==> config.mk <==
export PLATFORM = asap7
export DESIGN_NAME = keypad_loader_flat
export DESIGN_NICKNAME = d
export VERILOG_FILES = /design/src/rtl/microondas_pkg.sv /design/src/rtl/keypad_loader_if.sv /design/src/rtl/onehot_bcd_encoder.sv /design/src/rtl/keypad_loader.sv /design/src/flat_wrapper.sv
export SDC_FILE = /design/constraint.sdc
export NUM_CORES = 1
export LEC_CHECK = 0
export ABC_AREA = 1
export BUFFER_PORTS_ARGS = -buffer_cell BUFx2_ASAP7_75t_R
export CORE_MARGIN = 1
export CORE_UTILIZATION = 29
export CORNER = BC
export CTS_CLUSTER_SIZE = 14
export DETAILED_ROUTE_END_ITERATION = 8
export GPL_ROUTABILITY_DRIVEN = 0
export GPL_TIMING_DRIVEN = 0
export PLACE_DENSITY = 0.55
export SETUP_SLACK_MARGIN = 10.0
export SLEW_MARGIN = 20
export SYNTH_ARGS = -nofsm -noshare
export SYNTH_HDL_FRONTEND = slang
export SYNTH_SLANG_ARGS = --single-unit
==> constraint.sdc <==
# times in ps, capacitances in fF
create_clock -name clk -period 885 [get_ports clk]
set_input_delay 177 -clock clk [delete_from_list [all_inputs] [get_ports clk]]
set_output_delay 177 -clock clk [all_outputs]
set_load 1 [all_outputs]
==> src/rtl/microondas_pkg.sv <==
// Shared types and constants for the microwave keypad front end.
package microondas_pkg;

    typedef enum logic [2:0] {
        StIdle,
        StDebounce,
        StLoad,
        StClear,
        StWaitRelease
    } state_e;

    typedef logic [3:0] bcd_t;

    localparam logic [9:0] KEY_NONE = 10'd0;

endpackage

==> src/rtl/keypad_loader_if.sv <==
// Digit-load / clear port between the keypad loader (master) and the timer (slave).
interface keypad_loader_if;
    import microondas_pkg::*;

    bcd_t data;
    logic loadn;
    logic timer_clrn;
    logic running;

    modport master (output data, output loadn, output timer_clrn, input running);
    modport slave  (input data, input loadn, input timer_clrn, output running);

endinterface

==> src/rtl/onehot_bcd_encoder.sv <==
// Combinational 10-key one-hot to BCD encoder; valid only for exactly one active key.
module onehot_bcd_encoder
    import microondas_pkg::*;
(
    input  logic [9:0] keys,
    output logic       valid,
    output bcd_t       bcd
);

    always_comb begin
        bcd   = '0;
        valid = ($countones(keys) == 1);
        for (int i = 0; i < 10; i++) begin
            if (keys[i]) begin
                bcd = 4'(i);
            end
        end
        if (!valid) begin
            bcd = '0;
        end
    end

endmodule

==> src/rtl/keypad_loader.sv <==
// Keypad digit-entry front end: synchronize, debounce, encode and strobe digits into the timer.
module keypad_loader
    import microondas_pkg::*;
#(
    parameter int unsigned DEBOUNCE_CYCLES = 4,
    parameter int unsigned MAX_DIGITS      = 3,
    parameter int unsigned CNT_W           = 8
) (
    input  logic                   clk,
    input  logic                   clrn,
    input  logic [9:0]             keys,
    input  logic                   clear_key,
    keypad_loader_if.master        tmr,
    output logic [1:0]             digit_count,
    output logic                   full
);

    localparam logic [CNT_W-1:0] CNT_LAST  = CNT_W'(DEBOUNCE_CYCLES - 1);
    localparam logic [1:0]       COUNT_MAX = 2'(MAX_DIGITS);

    logic [9:0]       kp_m, kp_q;
    logic             clr_m, clr_q;
    state_e           state_q, state_d;
    logic [CNT_W-1:0] cnt_q, cnt_d;
    bcd_t             cap_q, cap_d;
    logic             cap_clr_q, cap_clr_d;
    bcd_t             data_q, data_d;
    logic             loadn_q, loadn_d;
    logic             tclrn_q, tclrn_d;
    logic [1:0]       count_q, count_d;
    logic             full_q, full_d;

    logic             key_valid;
    bcd_t             key_bcd;
    logic             changed;

    onehot_bcd_encoder u_encoder (
        .keys  (kp_q),
        .valid (key_valid),
        .bcd   (key_bcd)
    );

    // A clear press only tracks the clear button; a digit press must stay the same single key.
    assign changed = cap_clr_q ? !clr_q : (clr_q || !key_valid || (key_bcd != cap_q));

    always_comb begin
        state_d   = state_q;
        cnt_d     = cnt_q;
        cap_d     = cap_q;
        cap_clr_d = cap_clr_q;
        data_d    = data_q;
        loadn_d   = 1'b1;
        tclrn_d   = 1'b1;
        count_d   = count_q;

        unique case (state_q)
            StIdle: begin
                if (!tmr.running) begin
                    if (clr_q) begin
                        state_d   = StDebounce;
                        cap_clr_d = 1'b1;
                        cnt_d     = '0;
                    end else if (key_valid) begin
                        state_d   = StDebounce;
                        cap_clr_d = 1'b0;
                        cap_d     = key_bcd;
                        cnt_d     = '0;
                    end
                end
            end
            StDebounce: begin
                if (tmr.running || changed) begin
                    state_d = StIdle;
                end else if (cnt_q == CNT_LAST) begin
                    state_d = cap_clr_q ? StClear : StLoad;
                end else begin
                    cnt_d = cnt_q + CNT_W'(1);
                end
            end
            StLoad: begin
                // Leading zeros and digits beyond the limit are silently dropped.
                if (!full_q && !((cap_q == 4'd0) && (count_q == 2'd0))) begin
                    data_d  = cap_q;
                    loadn_d = 1'b0;
                    count_d = count_q + 2'd1;
                end
                state_d = StWaitRelease;
                cnt_d   = '0;
            end
            StClear: begin
                tclrn_d = 1'b0;
                count_d = 2'd0;
                state_d = StWaitRelease;
                cnt_d   = '0;
            end
            StWaitRelease: begin
                if ((kp_q != KEY_NONE) || clr_q) begin
                    cnt_d = '0;
                end else if (cnt_q == CNT_LAST) begin
                    state_d = StIdle;
                end else begin
                    cnt_d = cnt_q + CNT_W'(1);
                end
            end
            default: begin
                state_d = StIdle;
            end
        endcase

        full_d = (count_d == COUNT_MAX);
    end

    always_ff @(posedge clk) begin
        if (!clrn) begin
            kp_m      <= KEY_NONE;
            kp_q      <= KEY_NONE;
            clr_m     <= 1'b0;
            clr_q     <= 1'b0;
            state_q   <= StIdle;
            cnt_q     <= '0;
            cap_q     <= '0;
            cap_clr_q <= 1'b0;
            data_q    <= '0;
            loadn_q   <= 1'b1;
            tclrn_q   <= 1'b1;
            count_q   <= 2'd0;
            full_q    <= 1'b0;
        end else begin
            kp_m      <= keys;
            kp_q      <= kp_m;
            clr_m     <= clear_key;
            clr_q     <= clr_m;
            state_q   <= state_d;
            cnt_q     <= cnt_d;
            cap_q     <= cap_d;
            cap_clr_q <= cap_clr_d;
            data_q    <= data_d;
            loadn_q   <= loadn_d;
            tclrn_q   <= tclrn_d;
            count_q   <= count_d;
            full_q    <= full_d;
        end
    end

    assign tmr.data       = data_q;
    assign tmr.loadn      = loadn_q;
    assign tmr.timer_clrn = tclrn_q;
    assign digit_count    = count_q;
    assign full           = full_q;

endmodule

==> src/flat_wrapper.sv <==
// flat-port wrapper written by rule: the top's interface ports become plain ports
module keypad_loader_flat import microondas_pkg::*;
#(
    parameter int unsigned DEBOUNCE_CYCLES = 4,
    parameter int unsigned MAX_DIGITS      = 3,
    parameter int unsigned CNT_W           = 8
)
  (clk, clrn, keys, clear_key, digit_count, full, tmr_data, tmr_loadn, tmr_timer_clrn, tmr_running);
  keypad_loader_if tmr_i ();
  input  logic clk;
  input  logic clrn;
  input  logic [9:0] keys;
  input  logic clear_key;
  output logic [1:0] digit_count;
  output logic full;
  output wire logic [$bits(tmr_i.data)-1:0] tmr_data;
  output wire logic [$bits(tmr_i.loadn)-1:0] tmr_loadn;
  output wire logic [$bits(tmr_i.timer_clrn)-1:0] tmr_timer_clrn;
  input wire logic [$bits(tmr_i.running)-1:0] tmr_running;
  assign tmr_data = tmr_i.data;
  assign tmr_loadn = tmr_i.loadn;
  assign tmr_timer_clrn = tmr_i.timer_clrn;
  assign tmr_i.running = tmr_running;
  keypad_loader #(.DEBOUNCE_CYCLES(DEBOUNCE_CYCLES), .MAX_DIGITS(MAX_DIGITS), .CNT_W(CNT_W)) u_core (.clk(clk), .clrn(clrn), .keys(keys), .clear_key(clear_key), .tmr(tmr_i), .digit_count(digit_count), .full(full));
endmodule
# After elaboration in Yosys (flattened, before gate mapping)
# Index checks and enable logic that the tools add are counted.
[totals] ram_bits=0 in_bits=14 word_cells=96 out_inout_bits=9 latchBits=0 register_bits=47 romBits=0 n_memories=0
[op_classes] bitwise_logic=2 div=0 magnitude_cmp=0 n_mul=0 n_eq_ne=14 add_sub_neg=11 reduce_logical=23 n_shift=0 muxes=33
[ops] cell="adder 32 x 2 -> 32 bit" n=2
[ops] cell="2-to-1 mux 8 bit" n=6
[ops] cell="2-to-1 mux 4 bit" n=9
[ops] cell="adder 32 x 3 -> 32 bit" n=1
[ops] cell="== test 32 x 2 -> 1 bit (second input constant)" n=1
[ops] cell="case mux 8 bit (4 select lines)" n=1
[ops] cell="2-to-1 mux 3 bit" n=7
[ops] cell="case mux 3 bit (4 select lines)" n=1
[ops] cell="adder 1 x 1 -> 2 bit" n=5
[ops] cell="nonzero test 10 bit" n=1
[ops] cell="adder 8 x 1 -> 8 bit (second input constant)" n=1
[ops] cell="== test 8 x 2 -> 1 bit (second input constant)" n=1
[ops] cell="AND reduction 4 bit" n=2
[ops] cell="2-to-1 mux 1 bit" n=7
[ops] cell="== test 3 x 2 -> 1 bit (second input constant)" n=2
[ops] cell="inequality test 2 bit (second input constant)" n=3
[ops] cell="inequality test 3 x 1 -> 1 bit (second input constant)" n=2
[ops] cell="AND reduction 5 bit" n=1
[ops] cell="logical NOT 1 bit" n=4
[ops] cell="logical NOT 4 bit" n=1
[ops] cell="logical OR 1 bit" n=4
[ops] cell="inequality test 4 bit" n=1
[ops] cell="case mux 2 bit (2 select lines)" n=1
[ops] cell="AND reduction 2 bit" n=2
[ops] cell="other kinds (15)" n=17

# Logic depth before layout (Yosys ltp)
# Gate-level depths: netlist (run 1).
[logic_depth] word_depth=16 mapped_depth=17 mapped_depth_nobuf=17

# Cells and area by module
# From an unflattened synthesis (run 1), not the netlist that was laid out.
[unflattened] hier_cells=316 hier_area_um2=39.395
[by_module_without_submodules] module="keypad_loader" cells_each=260 seq_area_each_um2=13.705 instances=1 area_each_um2=33.170
[by_module_without_submodules] module="onehot_bcd_encoder" cells_each=56 seq_area_each_um2=0.000 instances=1 area_each_um2=6.226

# Least setup slack after synthesis (run 1)
# No wires, ideal clock.
[synth_path] kind="register -> register" startpoint="register u_core.kp_q[1]" endpoint="register u_core.cnt_q[2]" synth_period_minus_slack_ps=358.9 stages_incl_launch_ff=17 t_arrival_ps=347.3 path_buffers=0 required_time_ps=873.4 setup_time_ps=11.6 slack_ps=526.1 path_cell_list="DFFHQNx1 > INVx1 > FAx1 > XOR2x1 > XOR2x2 > NOR2x2 > OAI21x1 > NAND2x1 > NAND2x1 > AOI21x1 > NAND3x1 > AOI21x1 > OR2x6 > NAND2x2 > INVx6 > NAND2x1 > AOI21x1"
[synth_via] elab_chain_len=16 elab_cells_between_ends=28 classes_between="4 x add/sub; 4 x eq/ne; 13 x mux; 7 x reduce/logical"
[synth_rtl] item="start, declared" line="keypad_loader.sv:21" text="logic [9:0] kp_m, kp_q;"
[synth_rtl] item="start signal, assigned" line="keypad_loader.sv:130" text="kp_q <= kp_m;"
[synth_rtl] item="branches (longest 16 deep; another with adder 32 x 2 -> 32 bit)"
[synth_rtl] item="end signal, assigned" line="keypad_loader.sv:134" text="cnt_q <= cnt_d;"
[synth_rtl] item="end, declared" line="keypad_loader.sv:24" text="logic [CNT_W-1:0] cnt_q, cnt_d;"
# Several ways; the timed one is not identified.
# A chain may end at the register's enable or synchronous reset.

# Worst setup path in the final report (run 1)
[layout_path] startpoint="register u_core.kp_q[1]" endpoint="register u_core.cnt_q[1]"
# The elaborated chain is that of the path after synthesis.

==> results of run 1 <==
==> worst min path at each step <==
stage,startpoint,end,cells past startpoint
global placement,u_core.kp_m[8],u_core.kp_q[8],1
global route,u_core.kp_m[1],u_core.kp_q[1],1
finish,u_core.kp_m[1],u_core.kp_q[1],1
floorplan,u_core.clr_m,u_core.clr_q,1
detailed placement,u_core.kp_m[8],u_core.kp_q[8],1
CTS,u_core.kp_m[1],u_core.kp_q[1],1
==> worst register-to-register path, stage by stage, from the launching register on <==
cell and delay [ps]:
DFFHQNx1 40, INVx1 15, FAx1 78, XOR2x1 41, NOR2x1 21, OAI21x1 16, INVx2 8, OAI21x1 10
NAND2x1 12, NAND2x1 9, AOI21x1 21, NAND3x1 12, AOI21x1 18, OR2x6 24, NAND2x2 17, INVx6 16
NAND2x1 10, AOI21x1 9
==> layout by cell type, fill, tap and decap left out <==
cell type / instances
INVx6: 2
AO32x1: 2
XNOR2x2: 1
NOR3x1: 2
OAI21x1: 12
NAND3x1: 3
OA21x2: 10
NAND2x1: 28
AND4x1: 3
OR4x1: 1
BUFx2: 29
AND5x1: 1
AO21x1: 10
XOR2x1: 1
BUFx24: 1
NOR2x2: 2
XOR2x2: 7
INVx2: 1
AOI211x1: 2
DFFHQNx1: 47
FAx1: 1
BUFx6f: 2
NAND2x2: 1
OR2x6: 1
INVx1: 46
OR3x1: 1
OAI22x1: 1
NOR2x1: 34
AND2x2: 26
AOI21x1: 21
AND3x1: 12
OA211x2: 3
BUFx4: 5
==> registers in the layout (all words and copies together), names as in the netlist <==
register               flops
u_core.tmr.data            4
u_core.kp_m               10
u_core.state_q             3
u_core.tmr.timer_clrn      1
u_core.cnt_q               8
u_core.clr_m               1
u_core.full                1
u_core.cap_clr_q           1
u_core.cap_q               4
u_core.kp_q               10
u_core.clr_q               1
u_core.digit_count         2
u_core.tmr.loadn           1
==> final cells by class <==
class | count | area, um2
fill | 583 | 78.6
multi-input combinational | 186 | 19.3
sequential | 47 | 13.7
tap | 80 | 2.33
inverter | 48 | 2.19
timing repair buffer | 21 | 1.53
clock buffer | 7 | 1.02
buffer | 9 | 0.802
clock inverter | 1 | 0.117
==> metrics by stage <==
stage          std cells  cell area, um2
6_report             399            41.0
2_1_floorplan        290            36.0
5_1_grt              399            41.0
3_3_place_gp         391            39.8
3_5_place_dp         391            39.8
4_1_cts              399            41.0
==> cells by family after synthesis <==
group / share of synthesized area (%)
flops: 38.1
fa+ha+maj: 0.568
xor+xnor: 4.06
buf+inv: 8.31
simple gates: 30.0
compound gates: 19.0
==> power by group <==
group	switching, mW	total [mW]	internal [mW]
Sequential	0.00317	0.0869	0.0837
Combinational	0.0302	0.0500	0.0198
Clock	0.0285	0.0596	0.0311
==> metal layers <==
| metal | wire (um) | part of all wire (%) | vias up | GRT usage, % |
|---|---|---|---|---|
| M7 | 0 | 0 | - | 0 |
| M6 | 0 | 0 | 0 | 0 |
| M5 | 16 | 2.7 | 0 | 1.58 |
| M4 | 26 | 4.4 | 16 | 1.42 |
| M3 | 251 | 43 | 41 | 7.38 |
| M2 | 291 | 50 | 1133 | 10.5 |
| M1 | - | - | 965 | - |
==> flow_metrics.env, run 1 <==
export IMPL_cts_htree_levels=2
export IMPL_cp_end_kind="flip-flop"
export IMPL_startpoint_type="flip-flop"
export IMPL_row_count=40
export IMPL_r2r_cells=17
export IMPL_synthTopCellsByCount="DFFHQNx1 (47), INVx1 (46), NOR2x1 (34)"
export IMPL_cts_buffers=5
export IMPL_ys_seq_area_share_pct=38.1
export IMPL_synth_cell_types=31
export IMPL_crit_path_cell_trace="INVx1 > FAx1 > XOR2x1 > NOR2x1 > OAI21x1 > INVx2 > OAI21x1 > NAND2x1 > NAND2x1 > AOI21x1 > NAND3x1 > AOI21x1 > OR2x6 > NAND2x2 > INVx6 > NAND2x1 > AOI21x1"
export IMPL_timing_rr_start="u_core.kp_q[1]"
export IMPL_skew_ps=2.48
export IMPL_postLayoutCoreUtil_pct=34.3
export IMPL_nets=333
export IMPL_grt_max_degree=16
export IMPL_endpoint="u_core.cnt_q[1]"
export IMPL_cap_violations=0
export IMPL_routedWlPerCell_um=1.47
export IMPL_outcome="completed"
export IMPL_setup_viol=0
export IMPL_synth_top_cell_area_share_pct=38.1
export IMPL_syn_area_um2=36.0
export IMPL_cts_path_max_buffers=2
export IMPL_r2r_slack_ps=497
export IMPL_routed_via_count=2155
export IMPL_yosysWarnings=1
export IMPL_async_reset_ff_share_pct=0
export IMPL_fin_ws_ps=497
export IMPL_peakVddDrop_mv=1.87
export IMPL_worstSetupPathType="reg2reg"
export IMPL_synth_nets=305
export IMPL_die_w_um=13.1
export IMPL_slowest_stage="FAx1"
export IMPL_syn_inst=290
export IMPL_syn_to_final_growth_pct=13.9
export IMPL_min_period_ps=388
export IMPL_cp_data_arrival_time_ps=420
export IMPL_crit_start="u_core.kp_q[1]"
export IMPL_grt_pass1_wl_um=960
export IMPL_coreArea_um2=120
export IMPL_pwr_density_cell_mw_per_mm2=4800
export IMPL_dp_slack_ps=496
export IMPL_worstMarginPinSlew_ps=101
export IMPL_die_h_um=13.1
export IMPL_p_leak_nw=25.6
export IMPL_tritoncts="done"
export IMPL_finalMaxSlewViolations=0
export IMPL_dp_hpwl_um=464
export IMPL_vias_per_cell=5.40
export IMPL_diodes=0
export IMPL_finalSetupTns_ps=0
export IMPL_crit_path_max_incr_delay_ps=78
export IMPL_rsz0062_at_grt="no"
export IMPL_wirelength_um=586
export IMPL_overflow=0
export IMPL_hp_class="reg2reg"
export IMPL_worst_hold_slack_ps=30.7
export IMPL_drtIter0Drc=17
export IMPL_cts_hold_fix_buffers=0
export IMPL_cts_setup_buffers=0
export IMPL_io_pin_count=23
export IMPL_total_power_uw=196
export IMPL_synth_seq_cells=47
export IMPL_finalHoldViolations=0
export IMPL_grt_pass1_vias=2058
export IMPL_cp_num_cells=17
export IMPL_clk_transition_reported_paths_ps=21
export IMPL_cts_resized=0
export IMPL_yosysMostFrequentCell="DFFHQNx1"
export IMPL_synth_area_per_cell_um2=0.124
export IMPL_detail_route_antenna_nets=0
export IMPL_worst_slew_margin_rel_pct=68.4
export IMPL_drtPass1Iterations=3
export IMPL_initial_core_util_pct=30.1
export IMPL_crit_buf_inv=3
export IMPL_crit_fanout=8
export IMPL_gr_usage_all_layers_pct=4.26
export IMPL_synth_area_leaders="DFFHQNx1 (38%), NOR2x1 (8.3%), AOI21x1 (6.8%)"
export IMPL_period_share_pct=43.8
export IMPL_drc=0
export IMPL_ys_dominant_reg_cell="DFFHQNx1"
export IMPL_timing_fmax_mhz=2580
export IMPL_root_buffer="BUFx4"
export IMPL_portBuffers=21
export IMPL_synth_top_area_cell="DFFHQNx1"
export IMPL_die_area_um2=173
export IMPL_clk_latency_ps=44
export IMPL_clock_sinks=47
export IMPL_crit_family="simple AND/OR/NAND/NOR gates"
export IMPL_required_ps=917
export IMPL_drive_gt1_share_pct=28.5
export IMPL_reg2reg_to="u_core.cnt_q[1]"
Note: power is estimated with default switching activity, not from simulation.
==> run 2: changes to the inputs <==
- ABC_AREA: 1 -> 0
- PLACE_DENSITY: 0.55 -> 0.56
- clock period: 885 -> 334 ps (I/O delays scaled with it)
==> flow_metrics.env, run 2 <==
export IMPL_drtIter0Drc=62
export IMPL_dp_hpwl_um=436
export IMPL_drtPass1Iterations=2
export IMPL_pwr_density_cell_mw_per_mm2=12400
export IMPL_drc=0
export IMPL_cts_htree_levels=2
export IMPL_ys_seq_area_share_pct=39.9
export IMPL_synth_seq_cells=47
export IMPL_die_w_um=12.9
export IMPL_overflow=0
export IMPL_postLayoutCoreUtil_pct=35.1
export IMPL_gr_usage_all_layers_pct=4.37
export IMPL_layout_common_cells="DFFHQNx1 (47), INVx1 (33), BUFx2 (30)"
export IMPL_synth_area_per_cell_um2=0.130
export IMPL_synth_compound_area_share_pct=17.8
export IMPL_synth_adder_area_share_pct=0.977
export IMPL_grt_pass1_wl_um=950
export IMPL_wirelength_um=572
export IMPL_synthTopCellsByCount="DFFHQNx1 (47), INVx1 (34), AND2x2 (20)"
export IMPL_hp_class="in2reg"
export IMPL_worstMarginPinSlew_ps=56.6
export IMPL_p_leak_nw=25.8
export IMPL_crit_path_max_incr_delay_ps=45
export IMPL_finalMaxSlewViolations=0
export IMPL_worst_slew_margin_rel_pct=82.3
export IMPL_portBuffers=22
export IMPL_yosysMostFrequentCell="DFFHQNx1"
export IMPL_startpoint_type="flip-flop"
export IMPL_fill_cells=540
export IMPL_synth_area_leaders="DFFHQNx1 (40%), AND2x2 (5.1%), AND4x1 (5.1%)"
export IMPL_routed_via_count=2283
export IMPL_synth_top_cell_area_share_pct=39.9
export IMPL_syn_inst=264
export IMPL_finalInstanceArea_um2=40.0
export IMPL_period_share_pct=94.7
export IMPL_grt_pass1_vias=2107
export IMPL_die_area_um2=166
export IMPL_worstSetupPathType="reg2reg"
export IMPL_clock_sinks=47
export IMPL_synth_comb_area_leader="simple AND/OR/NAND/NOR gates"
export IMPL_die_h_um=12.9
export IMPL_coreArea_um2=114
export IMPL_detail_route_antenna_nets=0
export IMPL_root_buffer="BUFx4"
export IMPL_slowest_stage="DFFHQNx1"
export IMPL_rsz0062_at_grt="yes"
export IMPL_diodes=0
export IMPL_cp_data_arrival_time_ps=353
export IMPL_yosysWarnings=1
export IMPL_finalSetupTns_ps=0
export IMPL_cts_buffers=5
export IMPL_synth_cell_types=34
export IMPL_nets=314
export IMPL_drt_m2_wl_um=243
export IMPL_synth_xor_area_share_pct=3.82
export IMPL_async_reset_ff_share_pct=0
export IMPL_drive_gt1_share_pct=35.7
export IMPL_crit_fanout=8
export IMPL_routedWlPerCell_um=1.51
export IMPL_timing_fmax_mhz=3160
export IMPL_multi_input_area_um2=18.3
export IMPL_syn_to_final_growth_pct=16.5
export IMPL_reg_largest_list="u_core.kp_m x10, u_core.kp_q x10, u_core.cnt_q x8"
export IMPL_wl_m3_um=277
export IMPL_tritoncts="done"
export IMPL_grt_max_degree=16
export IMPL_cap_violations=0
export IMPL_crit_path_cell_trace="INVx1 > FAx1 > BUFx3 > XNOR2x2 > XNOR2x1 > AND3x2 > OR4x2 > AOI211x1 > AO21x1 > BUFx6f > AND4x1 > OA211x2"
export IMPL_final_common_cell="DFFHQNx1"
export IMPL_wl_m4_um=37
export IMPL_ys_dominant_reg_cell="DFFHQNx1"
export IMPL_synth_nets=279
export IMPL_dpl_cell_area_um2=38.2
export IMPL_syn_area_um2=34.3
export IMPL_required_ps=371
export IMPL_setup_viol=0
export IMPL_peakVddDrop_mv=4.47
export IMPL_outcome="completed"
export IMPL_cts_path_max_buffers=2
export IMPL_worst_hold_slack_ps=31.1
export IMPL_finalHoldViolations=0
export IMPL_min_period_ps=316
export IMPL_initial_core_util_pct=30.2
export IMPL_clk_transition_reported_paths_ps=22
export IMPL_cp_end_kind="flip-flop"
export IMPL_total_power_uw=497
export IMPL_clk_latency_ps=44
export IMPL_row_count=39
export IMPL_top_layer_used="M5"
export IMPL_yosys_area_share_simple_pct=30.7
export IMPL_io_pin_count=23
export IMPL_skew_ps=2.96
export IMPL_vias_per_cell=6.04
export IMPL_seq_area_um2=13.7
export IMPL_synth_top_area_cell="DFFHQNx1"
[run 2: cell families after synthesis]
family,after synthesis
AOI/OAI and AO/OA,49
xor gates and xnor gates,8
adders and majority gates,2
buffers and inverters,44
DFF,47
and+or+nand+nor,114
[run 2: cell type report]
class,count,share of cell area (%)
Multi-Input combinational cell,173,45.7
Sequential cell,47,34.3
Tap cell,78,5.69
Timing Repair Buffer,28,5.44
Inverter,34,3.76
Clock buffer,7,2.55
Buffer,10,2.26
Clock inverter,1,0.292
[run 2: per-stage QoR]
step | worst slack, ps | cells
6_report | 17.6 | 378
5_1_grt | 9.66 | 378
4_1_cts | 12.4 | 373
3_5_place_dp | -5.47 | 364
3_3_place_gp | -5.10 | 364
2_1_floorplan | 13.3 | 264
[run 2: routing by layer]
metal	GRT usage [%]	vias up
M1	-	972
M2	9.97	1218
M3	8.57	74
M4	1.64	19
M5	1.15	0
M6	0	0
M7	0	-
[run 2: repair_timing]
action / in CTS / in global routing
gates resized for setup: 0 / 2
hold buffers: 0 / 0
setup buffers: 1 / 5
pin swaps: 1 / 4
setup endpoints to repair: 10 / 5
[run 2: worst max-delay path: cells and delay by family (launching register included)]
family,cells,cell delay [ps]
xor+xnor,2,45
buf+inv,3,49
flops,1,45
fa+ha+maj,1,29
compound gates,3,65
simple gates,3,73
[run 2: final timing paths]
| check | from | endpoint | slack [ps] | cells after the start |
|---|---|---|---|---|
| worst max-delay path | u_core.kp_q[2] | u_core.cnt_q[6] | 18 | 12 |
| worst min-delay path | keys[3] | u_core.kp_m[3] | 31 | 2 |
| worst max register to register | u_core.kp_q[2] | u_core.cnt_q[6] | 18 | 12 |
| worst min register to register | u_core.kp_m[5] | u_core.kp_q[5] | 33 | 1 |
[run 2: where the power goes]
group / switching, mW / leakage (nW) / internal, mW / total (mW)
logic: 0.0556 / 17.2 / 0.0571 / 0.113
clock network: 0.0744 / 0.978 / 0.0825 / 0.157
registers: 0.00798 / 7.58 / 0.219 / 0.227
